===== src/rtl/proc_control_fsm.sv =====
// Instruction sequencer: steps a captured 9-bit instruction through T0..T3 and drives register/ALU/bus strobes.
// Latency: accept edge is cycle 0; mv/mvi/illegal finish in cycle 1, add/sub in cycle 3.
// Backpressure: run is sampled only in T0; while busy, run is ignored and nothing is queued.
module proc_control_fsm #(
  parameter int NREG = 8,
  parameter int IR_W = 9
) (
  input  logic            clk,
  input  logic            rst,
  input  logic            run,
  input  logic [IR_W-1:0] ir_data,
  output logic [NREG-1:0] r_in,
  output logic [NREG-1:0] r_out,
  output logic            imm_out,
  output logic            a_in,
  output logic            g_in,
  output logic            g_out,
  output logic            addsub,
  output logic            busy,
  output logic            done,
  output logic            illegal
);

  // Register-select field width; IR is [opcode(3) | Rx | Ry].
  localparam int RW = (IR_W - 3) / 2;

  localparam logic [2:0] OP_MV  = 3'b000;
  localparam logic [2:0] OP_MVI = 3'b001;
  localparam logic [2:0] OP_ADD = 3'b010;
  localparam logic [2:0] OP_SUB = 3'b011;

  typedef enum logic [1:0] {
    T0 = 2'd0,
    T1 = 2'd1,
    T2 = 2'd2,
    T3 = 2'd3
  } state_t;

  state_t            state;
  state_t            state_nxt;
  logic [IR_W-1:0]   ir;
  logic [2:0]        opcode;
  logic [RW-1:0]     rx;
  logic [RW-1:0]     ry;
  logic [NREG-1:0]   rx_oh;
  logic [NREG-1:0]   ry_oh;

  assign opcode = ir[IR_W-1 -: 3];
  assign rx     = ir[2*RW-1 -: RW];
  assign ry     = ir[RW-1:0];
  assign rx_oh  = {{(NREG-1){1'b0}}, 1'b1} << rx;
  assign ry_oh  = {{(NREG-1){1'b0}}, 1'b1} << ry;

  // State register and instruction capture; IR only loads on an accept in T0.
  always_ff @(posedge clk) begin
    if (!rst) begin
      state <= T0;
      ir    <= '0;
    end else begin
      state <= state_nxt;
      if (state == T0 && run) begin
        ir <= ir_data;
      end
    end
  end

  // Next-state and strobe decode from state + IR; everything forced low while in reset.
  always_comb begin
    state_nxt = state;
    r_in      = '0;
    r_out     = '0;
    imm_out   = 1'b0;
    a_in      = 1'b0;
    g_in      = 1'b0;
    g_out     = 1'b0;
    addsub    = 1'b0;
    busy      = 1'b0;
    done      = 1'b0;
    illegal   = 1'b0;

    case (state)
      T0: begin
        if (run) begin
          state_nxt = T1;
        end
      end
      T1: begin
        busy = 1'b1;
        case (opcode)
          OP_MV: begin
            r_out     = ry_oh;
            r_in      = rx_oh;
            done      = 1'b1;
            state_nxt = T0;
          end
          OP_MVI: begin
            imm_out   = 1'b1;
            r_in      = rx_oh;
            done      = 1'b1;
            state_nxt = T0;
          end
          OP_ADD, OP_SUB: begin
            // First operand Rx goes through the bus into A.
            r_out     = rx_oh;
            a_in      = 1'b1;
            state_nxt = T2;
          end
          default: begin
            illegal   = 1'b1;
            done      = 1'b1;
            state_nxt = T0;
          end
        endcase
      end
      T2: begin
        // Second operand Ry on the bus; G captures A +/- bus, opcode LSB picks sub.
        busy      = 1'b1;
        r_out     = ry_oh;
        g_in      = 1'b1;
        addsub    = ir[IR_W-3];
        state_nxt = T3;
      end
      T3: begin
        // Result in G written back to Rx.
        busy      = 1'b1;
        g_out     = 1'b1;
        r_in      = rx_oh;
        done      = 1'b1;
        state_nxt = T0;
      end
      default: begin
        state_nxt = T0;
      end
    endcase

    if (!rst) begin
      r_in    = '0;
      r_out   = '0;
      imm_out = 1'b0;
      a_in    = 1'b0;
      g_in    = 1'b0;
      g_out   = 1'b0;
      addsub  = 1'b0;
      busy    = 1'b0;
      done    = 1'b0;
      illegal = 1'b0;
    end
  end

endmodule


===== config.mk =====
export PLATFORM = asap7
export DESIGN_NAME = proc_control_fsm
export DESIGN_NICKNAME = d
export VERILOG_FILES = /design/src/rtl/proc_control_fsm.sv
export SDC_FILE = /design/constraint.sdc
export NUM_CORES = 1
export LEC_CHECK = 0
export BUFFER_PORTS_ARGS = -buffer_cell BUFx3_ASAP7_75t_R
export CORE_ASPECT_RATIO = 1.2
export CORE_MARGIN = 3
export CORE_UTILIZATION = 25
export CORNER = TC
export CTS_BUF_LIST = BUFx2_ASAP7_75t_R BUFx4_ASAP7_75t_R BUFx8_ASAP7_75t_R
export CTS_CLUSTER_DIAMETER = 5
export DETAILED_ROUTE_END_ITERATION = 16
export SLEW_MARGIN = 20
export SYNTH_ARGS = -nofsm -noshare
export SYNTH_HDL_FRONTEND = slang
export SYNTH_SLANG_ARGS = --single-unit

===== constraint.sdc =====
# times in ps, capacitances in fF
create_clock -name clk -period 197 [get_ports clk]
set_clock_uncertainty 5 [all_clocks]
set_input_delay 39.4 -clock clk [delete_from_list [all_inputs] [get_ports clk]]
set_output_delay 39.4 -clock clk [all_outputs]
set_load 10 [all_outputs]

==> impl_metrics.json, run 1 <==
{
  "ys_seq_area_share_pct": 29.9,
  "dp_hpwl_um": 323,
  "io-pin-count": 36,
  "ys_warn_count": 1,
  "synth.distinct_cells": 15,
  "crit_required_ps": 153,
  "fin_area_um2": 22.6,
  "routed_wl_um": 395,
  "placed_cell_area_um2": 18.6,
  "gp_congestion": 0.508,
  "fin_nets": 164,
  "clk_path_buf_depth": 2,
  "p_per_area_nw_per_um2": 9210,
  "dp_worst_setup_slack_ps": -50.1,
  "cp-end-kind": "output port",
  "hold_class": "primary input to flop",
  "io_buffers": 35,
  "period_share_pct": 147,
  "crit_fanout": 4,
  "grt_pass1_wl_um": 603,
  "syn_inst": 90,
  "p_leak_nw": 31.7,
  "vias": 1073,
  "synth_xor_area_share_pct": 0,
  "synth_adder_area_share_pct": 0,
  "peakVddDrop_v": 0.00196,
  "cts_tree": "done",
  "hold_slack_ps": 20.8,
  "synth_top_area_cell": "DFFHQNx1",
  "fp.dieH_um": 13.2,
  "drtIter0Drc": 19,
  "setup_ws_ps": -92.2,
  "slew_headroom_pct": 83.3,
  "worstPathArrival_ps": 245,
  "dieArea_um2": 158,
  "synth_area_leaders": "DFFHQNx1 (30%), AND3x1 (12%), OA211x2 (12%)",
  "use_m4_pct": 1.53,
  "start_util_pct": 26.8,
  "synth_comb_area_leader": "simple AND/OR/NAND/NOR gates",
  "syn-num-nets": 102,
  "syn_to_final_growth_pct": 111,
  "hold_viol": 0,
  "synthTopCellsByCount": "AND3x1 (15), DFFHQNx1 (11), INVx1 (11), OA211x2 (11), NAND2x1 (10)",
  "crit_type": "flop to output port",
  "rsz0062_at_grt": "true",
  "worstSkewPairLatency_ps": 40,
  "grt_busiest_layer": "M3",
  "min_period_ps": 289,
  "ys_ff_latch": 11,
  "tightest_slew_ps": 53.4,
  "critPathLaunchType": "flop",
  "vias_per_cell": 5.34,
  "root_buffer": "BUFx2",
  "synth_area_um2": 10.7,
  "grt.total_usage_pct": 3.00,
  "first_pass_iters": 3,
  "maxSlewViolCount": 0,
  "grt_max_degree": 10,
  "core-area_um2": 40.1,
  "synth_top_area_share_pct": 29.9,
  "async_reset_ff_share_pct": 0,
  "n_antenna_cell": 0,
  "htreeDepth": 1,
  "fmax_mhz": 3460,
  "grt_pass1_vias": 1104,
  "numCtsBuffers": 3,
  "synth.most_common_cell": "AND3x1",
  "m2_usage_pct": 5.39,
  "drive_above_1_share_pct": 80.1,
  "die_width_um": 12.0,
  "drc": 0,
  "grt_use_m3_pct": 5.70,
  "num_rows": 25,
  "clk_pin_slew_ps": 22,
  "overflow": 0,
  "p_total_w": 0.000208,
  "cap_violations": 0,
  "cts_hold_buf": 0,
  "status": "finished, violations left",
  "dp_cells": 192,
  "synth_compound_area_share_pct": 24.4,
  "ys.flop_type": "DFFHQNx1",
  "cts_sinks": 11,
  "syn_avg_cell_area_um2": 0.119,
  "wl_per_cell_um": 1.97,
  "failed_checks": "setup timing",
  "postRouteAntennaNets": 0,
  "finalSetupViolations": 33,
  "synth-simple-area-share_pct": 35.8,
  "final_cells": 201
}
-- report_power, final --
| part | internal (W) | switching (W) | total, W |
|---|---|---|---|
| clock network | 0.0000206 | 0.0000221 | 0.0000427 |
| registers | 0.0000725 | 0.00000583 | 0.0000783 |
| logic | 0.0000461 | 0.0000413 | 0.0000874 |
| total | 0.000139 | 0.0000693 | 0.000208 |
-- through the flow --
step / TNS, ps / util [%]
after floorplan: -653 / -
after global placement: -1018 / 46.4
after detailed placement: -1018 / 46.4
after CTS: -2325 / 55.6
after global routing: -2598 / 56.5
final: -2360 / 56.5
-- cells by family after synthesis --
group	count (synthesis)
buffers and inverters	16
AOI/OAI and AO/OA	23
DFF	11
and+or+nand+nor	40
-- layout make-up --
class	count	area (µm²)
multi-input combinational	63	8.43
fill	199	17.5
timing repair buffer	62	8.63
inverter	11	0.598
tap	50	1.46
clock buffer	4	0.292
sequential	11	3.24
-- layer usage --
metal	wire length, µm	vias up
M7	0	-
M6	0	0
M5	35	0
M4	39	16
M3	176	51
M2	143	555
M1	-	451
-- path summary, 6_finish.rpt --
kind,startpoint,endpoint,slack (ps),cells past startpoint
max,state[0],r_out[2],-92,5
max reg2reg,state[0],ir[3],-44,7
min,ir_data[5],ir[5],21,2
min reg2reg,ir[6],ir[6],94,3
-- worst max-delay path: stages, from the launching register on --
cell and delay [ps]:
DFFHQNx1 72, INVx5 15, BUFx6f 18, AND5x2 40
AO32x2 32, BUFx6f 23
-- sequential cells by signal, summed over array words and instances (netlist names) --
signal  cells
state       2
ir          9
-- cell usage in the layout, fill, tap and decap left out, types with 2 or more instances in the layout --
cell       n
AND2x2     5
AO32x2     8
BUFx6f    22
AND5x2     2
BUFx12f   11
NAND2x1    7
AND3x4    10
AND2x4     3
DFFHQNx1   9
DFFHQNx2   2
OA211x2   11
BUFx2      4
INVx1      7
OA21x2     4
NAND2x2    3
BUFx3     29
NOR2x1     2
AND3x1     4
INVx2      2
-- what timing repair did --
action                     4_1_cts  5_1_grt
gates resized for setup         68        7
setup endpoints to repair       33       34
pin swaps                       15        6
setup buffers                    3        2
gates cloned                     1        0
No activity file was read; power rests on OpenSTA's default activity.
==> run 2: changes to the inputs <==
Settings changed: CORE_MARGIN 3 to 1, PLACE_DENSITY set to 0.56.
==> run 2 against run 1 <==
Net effect: the run still ends with setup timing unresolved; via count is 1.3% higher; core utilization fell by 0.70 points; final area grew 2.7%.
==> impl_metrics.json, run 2 (synthesis gave the netlist of run 1 again) <==
{
  "reg.largest.list": "ir x9, state x2",
  "cap_violations": 0,
  "largest_reg_flops": 9,
  "vias_per_cell": 5.28,
  "gp_congestion": 0.486,
  "cp-end-kind": "output port",
  "slew_headroom_pct": 85.0,
  "min_period_ps": 289,
  "overflow": 0,
  "peakVddDrop_v": 0.00217,
  "hold_slack_ps": 20.7,
  "regMostFlops": "ir",
  "status": "finished, violations left",
  "p_total_w": 0.000208,
  "fin_nets": 167,
  "num_rows": 26,
  "vias": 1087,
  "start_util_pct": 25.8,
  "routed_wl_um": 331,
  "fmax_mhz": 3460,
  "numCtsBuffers": 3,
  "drc": 0,
  "cts_tree": "done",
  "tightest_slew_ps": 47.9,
  "period_share_pct": 147,
  "fin_area_um2": 23.3,
  "first_pass_iters": 2,
  "crit_type": "flop to output port",
  "cts_hold_buf": 0,
  "grt_pass1_vias": 1087,
  "crit_required_ps": 153,
  "finalSetupViolations": 33,
  "seqCellArea_um2": 3.25,
  "worstPathArrival_ps": 245,
  "hold_class": "primary input to flop",
  "p_per_area_nw_per_um2": 8940,
  "final_cells": 206,
  "io-pin-count": 36,
  "p_leak_nw": 33.2,
  "worstSkewPairLatency_ps": 40,
  "final.fill_count": 191,
  "rsz0062_at_grt": "true",
  "failed_checks": "setup timing",
  "final_common_cell": "BUFx3",
  "drtIter0Drc": 5,
  "wl_per_cell_um": 1.61,
  "placed_cell_area_um2": 18.5,
  "io_buffers": 35,
  "hold_viol": 0,
  "fp.dieH_um": 9.18,
  "dp_cells": 194,
  "dieArea_um2": 73.3,
  "drive_above_1_share_pct": 79.9,
  "htreeDepth": 1,
  "root_buffer": "BUFx2",
  "crit_fanout": 8,
  "grt.total_usage_pct": 5.87,
  "postRouteAntennaNets": 0,
  "clk_path_buf_depth": 2,
  "critPathLaunchType": "flop",
  "grt_max_degree": 10,
  "grt_pass1_wl_um": 545,
  "die_width_um": 7.98,
  "multi_input_area_um2": 8.47,
  "core-area_um2": 41.7,
  "syn_to_final_growth_pct": 116,
  "final_cell_mix": "BUFx3 (32), BUFx6f (20), BUFx12f (13)",
  "setup_ws_ps": -92.4,
  "clk_pin_slew_ps": 21,
  "n_antenna_cell": 0,
  "maxSlewViolCount": 0,
  "dp_hpwl_um": 246,
  "cts_sinks": 11
}
==> run 2: cell types whose count changed in the layout (fill, tap and decap cells not counted), sizes merged <==
cell	previous run	this run
BUF	66	69
==> run 2: final timing paths <==
| check | startpoint | end | slack [ps] | depth (start not counted) |
|---|---|---|---|---|
| setup / recovery | ir[8] | r_in[1] | -92 | 4 |
| hold / removal | ir_data[5] | ir[5] | 21 | 2 |
| setup reg to reg | state[0] | ir[4] | -15 | 5 |
| hold reg to reg | ir[6] | ir[6] | 93 | 3 |
==> run 2: per-layer routing <==
| layer | wire, µm | GRT usage, % | vias up | part of all wire [%] |
|---|---|---|---|---|
| M3 | 159 | 11.6 | 56 | 48 |
| M5 | 16 | 2.95 | 0 | 4.8 |
| M4 | 18 | 1.22 | 15 | 5.4 |
| M7 | 0 | 0 | - | 0 |
| M6 | 0 | 0 | 0 | 0 |
| M1 | - | - | 456 | - |
| M2 | 136 | 12.7 | 560 | 41 |
==> run 2: final cells by class <==
type	count	share of cell area [%]
flip-flops and latches	11	14.0
clock buffers	4	1.25
inverters	11	2.57
well taps	52	6.52
multi-input cells	63	36.4
repair buffers	65	39.2
==> run 2: worst max-delay path: stages (launching register included) <==
cell	delay, ps
DFFHQNx1	69
AND2x2	30
OA211x2	47
AND3x4	36
BUFx12f	20
==> run 2: power by group <==
group	internal (W)	switching [W]	total (W)	leakage, nW
combinational	0.0000467	0.0000401	0.0000868	30.3
sequential	0.0000726	0.00000639	0.0000790	2.65
clock	0.0000206	0.0000216	0.0000422	0.273
total	0.000140	0.0000681	0.000208	33.2
==> run 2: per-stage QoR <==
step / setup TNS, ps / utilization [%] / setup WS [ps]
after floorplan: -653 / - / -42.4
after global placement: -1166 / 44.4 / -54.8
after detailed placement: -1177 / 44.4 / -53.7
after CTS: -2190 / 55.2 / -93.2
after global routing: -2292 / 55.8 / -98.4
final: -2087 / 55.8 / -92.4
==> run 2: timing repair <==
item | 4_1_cts | 5_1_grt
endpoints found under the setup margin | 33 | 33
pin swaps | 27 | 5
resized for setup | 78 | 1
cloned | 2 | 0
setup buffers | 5 | 3
==> run 3: changes to the inputs <==
Settings changed: CORE_MARGIN 1 to 2.
==> run 3 against run 2 <==
Net effect: the run still ends with setup timing unresolved; non-clock buffer count down 6; final cell count down 2.9%; clock power is 4% higher; sequential share of layout area grew 1.0 points; combinational power shrank 7.6%; largest power group unchanged; highest routed layer unchanged; sequential power down 1%; critical path depth unchanged; routed wire length is 2.1% higher; sequential cell count did not move; global-route usage fell by 2.1 points; total power is 2.8% lower; maximum frequency increased by 0.67%.
==> impl_metrics.json, run 3 (synthesis gave the netlist of run 1 again) <==
{
  "status": "finished, violations left",
  "failed_checks": "setup timing",
  "setup_ws_ps": -90.5,
  "dp_hpwl_um": 274,
  "vias": 1115,
  "n_antenna_cell": 0,
  "grt_pass1_wl_um": 523,
  "hold_slack_ps": 20.0,
  "overflow": 0,
  "crit_fanout": 8,
  "crit_path_cell_trace": "INVx5, OA211x2, AND3x4, BUFx12f",
  "grt.total_usage_pct": 3.76,
  "postRouteAntennaNets": 0,
  "vias_per_cell": 5.58,
  "multi_input_area_um2": 8.15,
  "finalSetupViolations": 33,
  "power.internal_w": 0.000135,
  "drtIter0Drc": 0,
  "cp-end-kind": "output port",
  "start_util_pct": 26.0,
  "fmax_mhz": 3480,
  "grt_max_degree": 11,
  "die_width_um": 9.98,
  "crit_type": "flop to output port",
  "slew_headroom_pct": 85.1,
  "cts_tree": "done",
  "largest_reg_flops": 9,
  "critPathLaunchType": "flop",
  "io_buffers": 35,
  "r2r_slack_ps": -11,
  "period_share_pct": 146,
  "cap_violations": 0,
  "clk_path_buf_depth": 2,
  "clk_pin_slew_ps": 23,
  "p_per_area_nw_per_um2": 9330,
  "syn_to_final_growth_pct": 102,
  "numCtsBuffers": 3,
  "gp_congestion": 0.486,
  "fin_nets": 161,
  "grt_pass1_vias": 1021,
  "final_cell_mix": "BUFx3 (30), BUFx6f (19), OA211x2 (11)",
  "tightest_slew_ps": 47.8,
  "num_rows": 26,
  "dieArea_um2": 112,
  "hold_class": "primary input to flop",
  "htreeDepth": 1,
  "final_common_cell": "BUFx3",
  "drive_above_1_share_pct": 77.7,
  "cts_sinks": 11,
  "p_leak_nw": 29.6,
  "first_pass_iters": 1,
  "worstPathArrival_ps": 243,
  "crit_end": "r_in[5]",
  "root_buffer": "BUFx2",
  "wl_per_cell_um": 1.69,
  "crit_required_ps": 153,
  "worstSkewPairLatency_ps": 41,
  "critPathMaxStageDelay_ps": 73,
  "ff2ff_path_depth": 5,
  "dp_worst_setup_slack_ps": -54.3,
  "core-area_um2": 41.3,
  "min_period_ps": 287,
  "net-switching-power_w": 0.0000673,
  "peakVddDrop_v": 0.00389,
  "seqCellArea_um2": 3.25,
  "power_frac_comb_pct": 39.7,
  "hold_viol": 0,
  "drc": 0,
  "power_frac_seq_pct": 38.7,
  "io-pin-count": 36,
  "timing.rr.start": "state[0]",
  "rsz0062_at_grt": "true",
  "reg.largest.list": "ir x9, state x2",
  "r2r-end": "ir[3]",
  "startpoint": "state[0]",
  "cp_slowest_cell": "DFFHQNx2",
  "fp.dieH_um": 11.2,
  "sw_frac_of_total_pct": 33.3,
  "regMostFlops": "ir",
  "final.fill_count": 212,
  "power_frac_clock_pct": 21.6,
  "routed_wl_um": 338,
  "maxSlewViolCount": 0
}
-- run 3: cell count changes in the layout (fill, tap and decap cells not counted), sizes merged --
| cell | delta |
|---|---|
| BUF | -6 |
-- run 3: power by group through the flow --
stage / clock [W] / sequential, W / combinational (W)
6_report: 0.0000437 / 0.0000782 / 0.0000802
2_1_floorplan: 0 / 0.0000821 / 0.0000474
3_5_place_dp: 0 / 0.0000810 / 0.0000719
4_1_cts: 0.0000443 / 0.0000786 / 0.0000792
3_3_place_gp: 0 / 0.0000809 / 0.0000715
5_1_grt: 0.0000474 / 0.0000787 / 0.0000834
-- run 3: layout make-up --
| type | count | share of cell area [%] |
|---|---|---|
| clock buffers | 4 | 1.35 |
| inverters | 11 | 2.69 |
| multi-input cells | 63 | 37.6 |
| flip-flops and latches | 11 | 15.0 |
| well taps | 52 | 7.00 |
| repair buffers | 59 | 36.3 |
-- run 3: how the worst min path moves through the flow --
stage                     from    end  slack, ps  depth (start not counted)
floorplan           ir_data[5]  ir[5]         48                          1
global placement    ir_data[5]  ir[5]         64                          2
detailed placement  ir_data[5]  ir[5]         63                          2
CTS                 ir_data[5]  ir[5]         19                          2
global route        ir_data[5]  ir[5]         18                          2
finish              ir_data[5]  ir[5]         20                          2
-- run 3: what timing repair did --
item                       4_1_cts  5_1_grt
hold buffers                     0        0
resized for setup               58        2
gates cloned                     0        0
pin swaps                       16        3
setup buffers                    2        1
setup endpoints to repair       33       33
-- run 3: per-stage QoR --
| stage | instance area [µm²] | util [%] | cells | power (W) | setup TNS [ps] |
|---|---|---|---|---|---|
| after global routing | 21.7 | 52.4 | 200 | 0.000210 | -2239 |
| after global placement | 18.4 | 44.6 | 193 | 0.000152 | -1144 |
| final | 21.7 | 52.4 | 200 | 0.000202 | -2021 |
| after CTS | 21.4 | 51.8 | 199 | 0.000202 | -2035 |
| after floorplan | 12.6 | - | 90 | 0.000129 | -653 |
| after detailed placement | 18.4 | 44.6 | 193 | 0.000153 | -1184 |
-- run 3: routing by layer --
| metal | routed length (µm) | vias to the layer above | global-route usage [%] |
|---|---|---|---|
| M3 | 147 | 76 | 6.88 |
| M1 | - | 444 | - |
| M7 | 0 | - | 0 |
| M4 | 32 | 19 | 1.82 |
| M6 | 0 | 0 | 0 |
| M5 | 18 | 0 | 1.70 |
| M2 | 138 | 576 | 8.01 |
-- run 3: worst max-delay path: cells and delay by family (launching register included) --
| kind | cells | cell delay (ps) |
|---|---|---|
| compound gates | 1 | 55 |
| buf+inv | 2 | 33 |
| flops | 1 | 73 |
| simple gates | 1 | 38 |
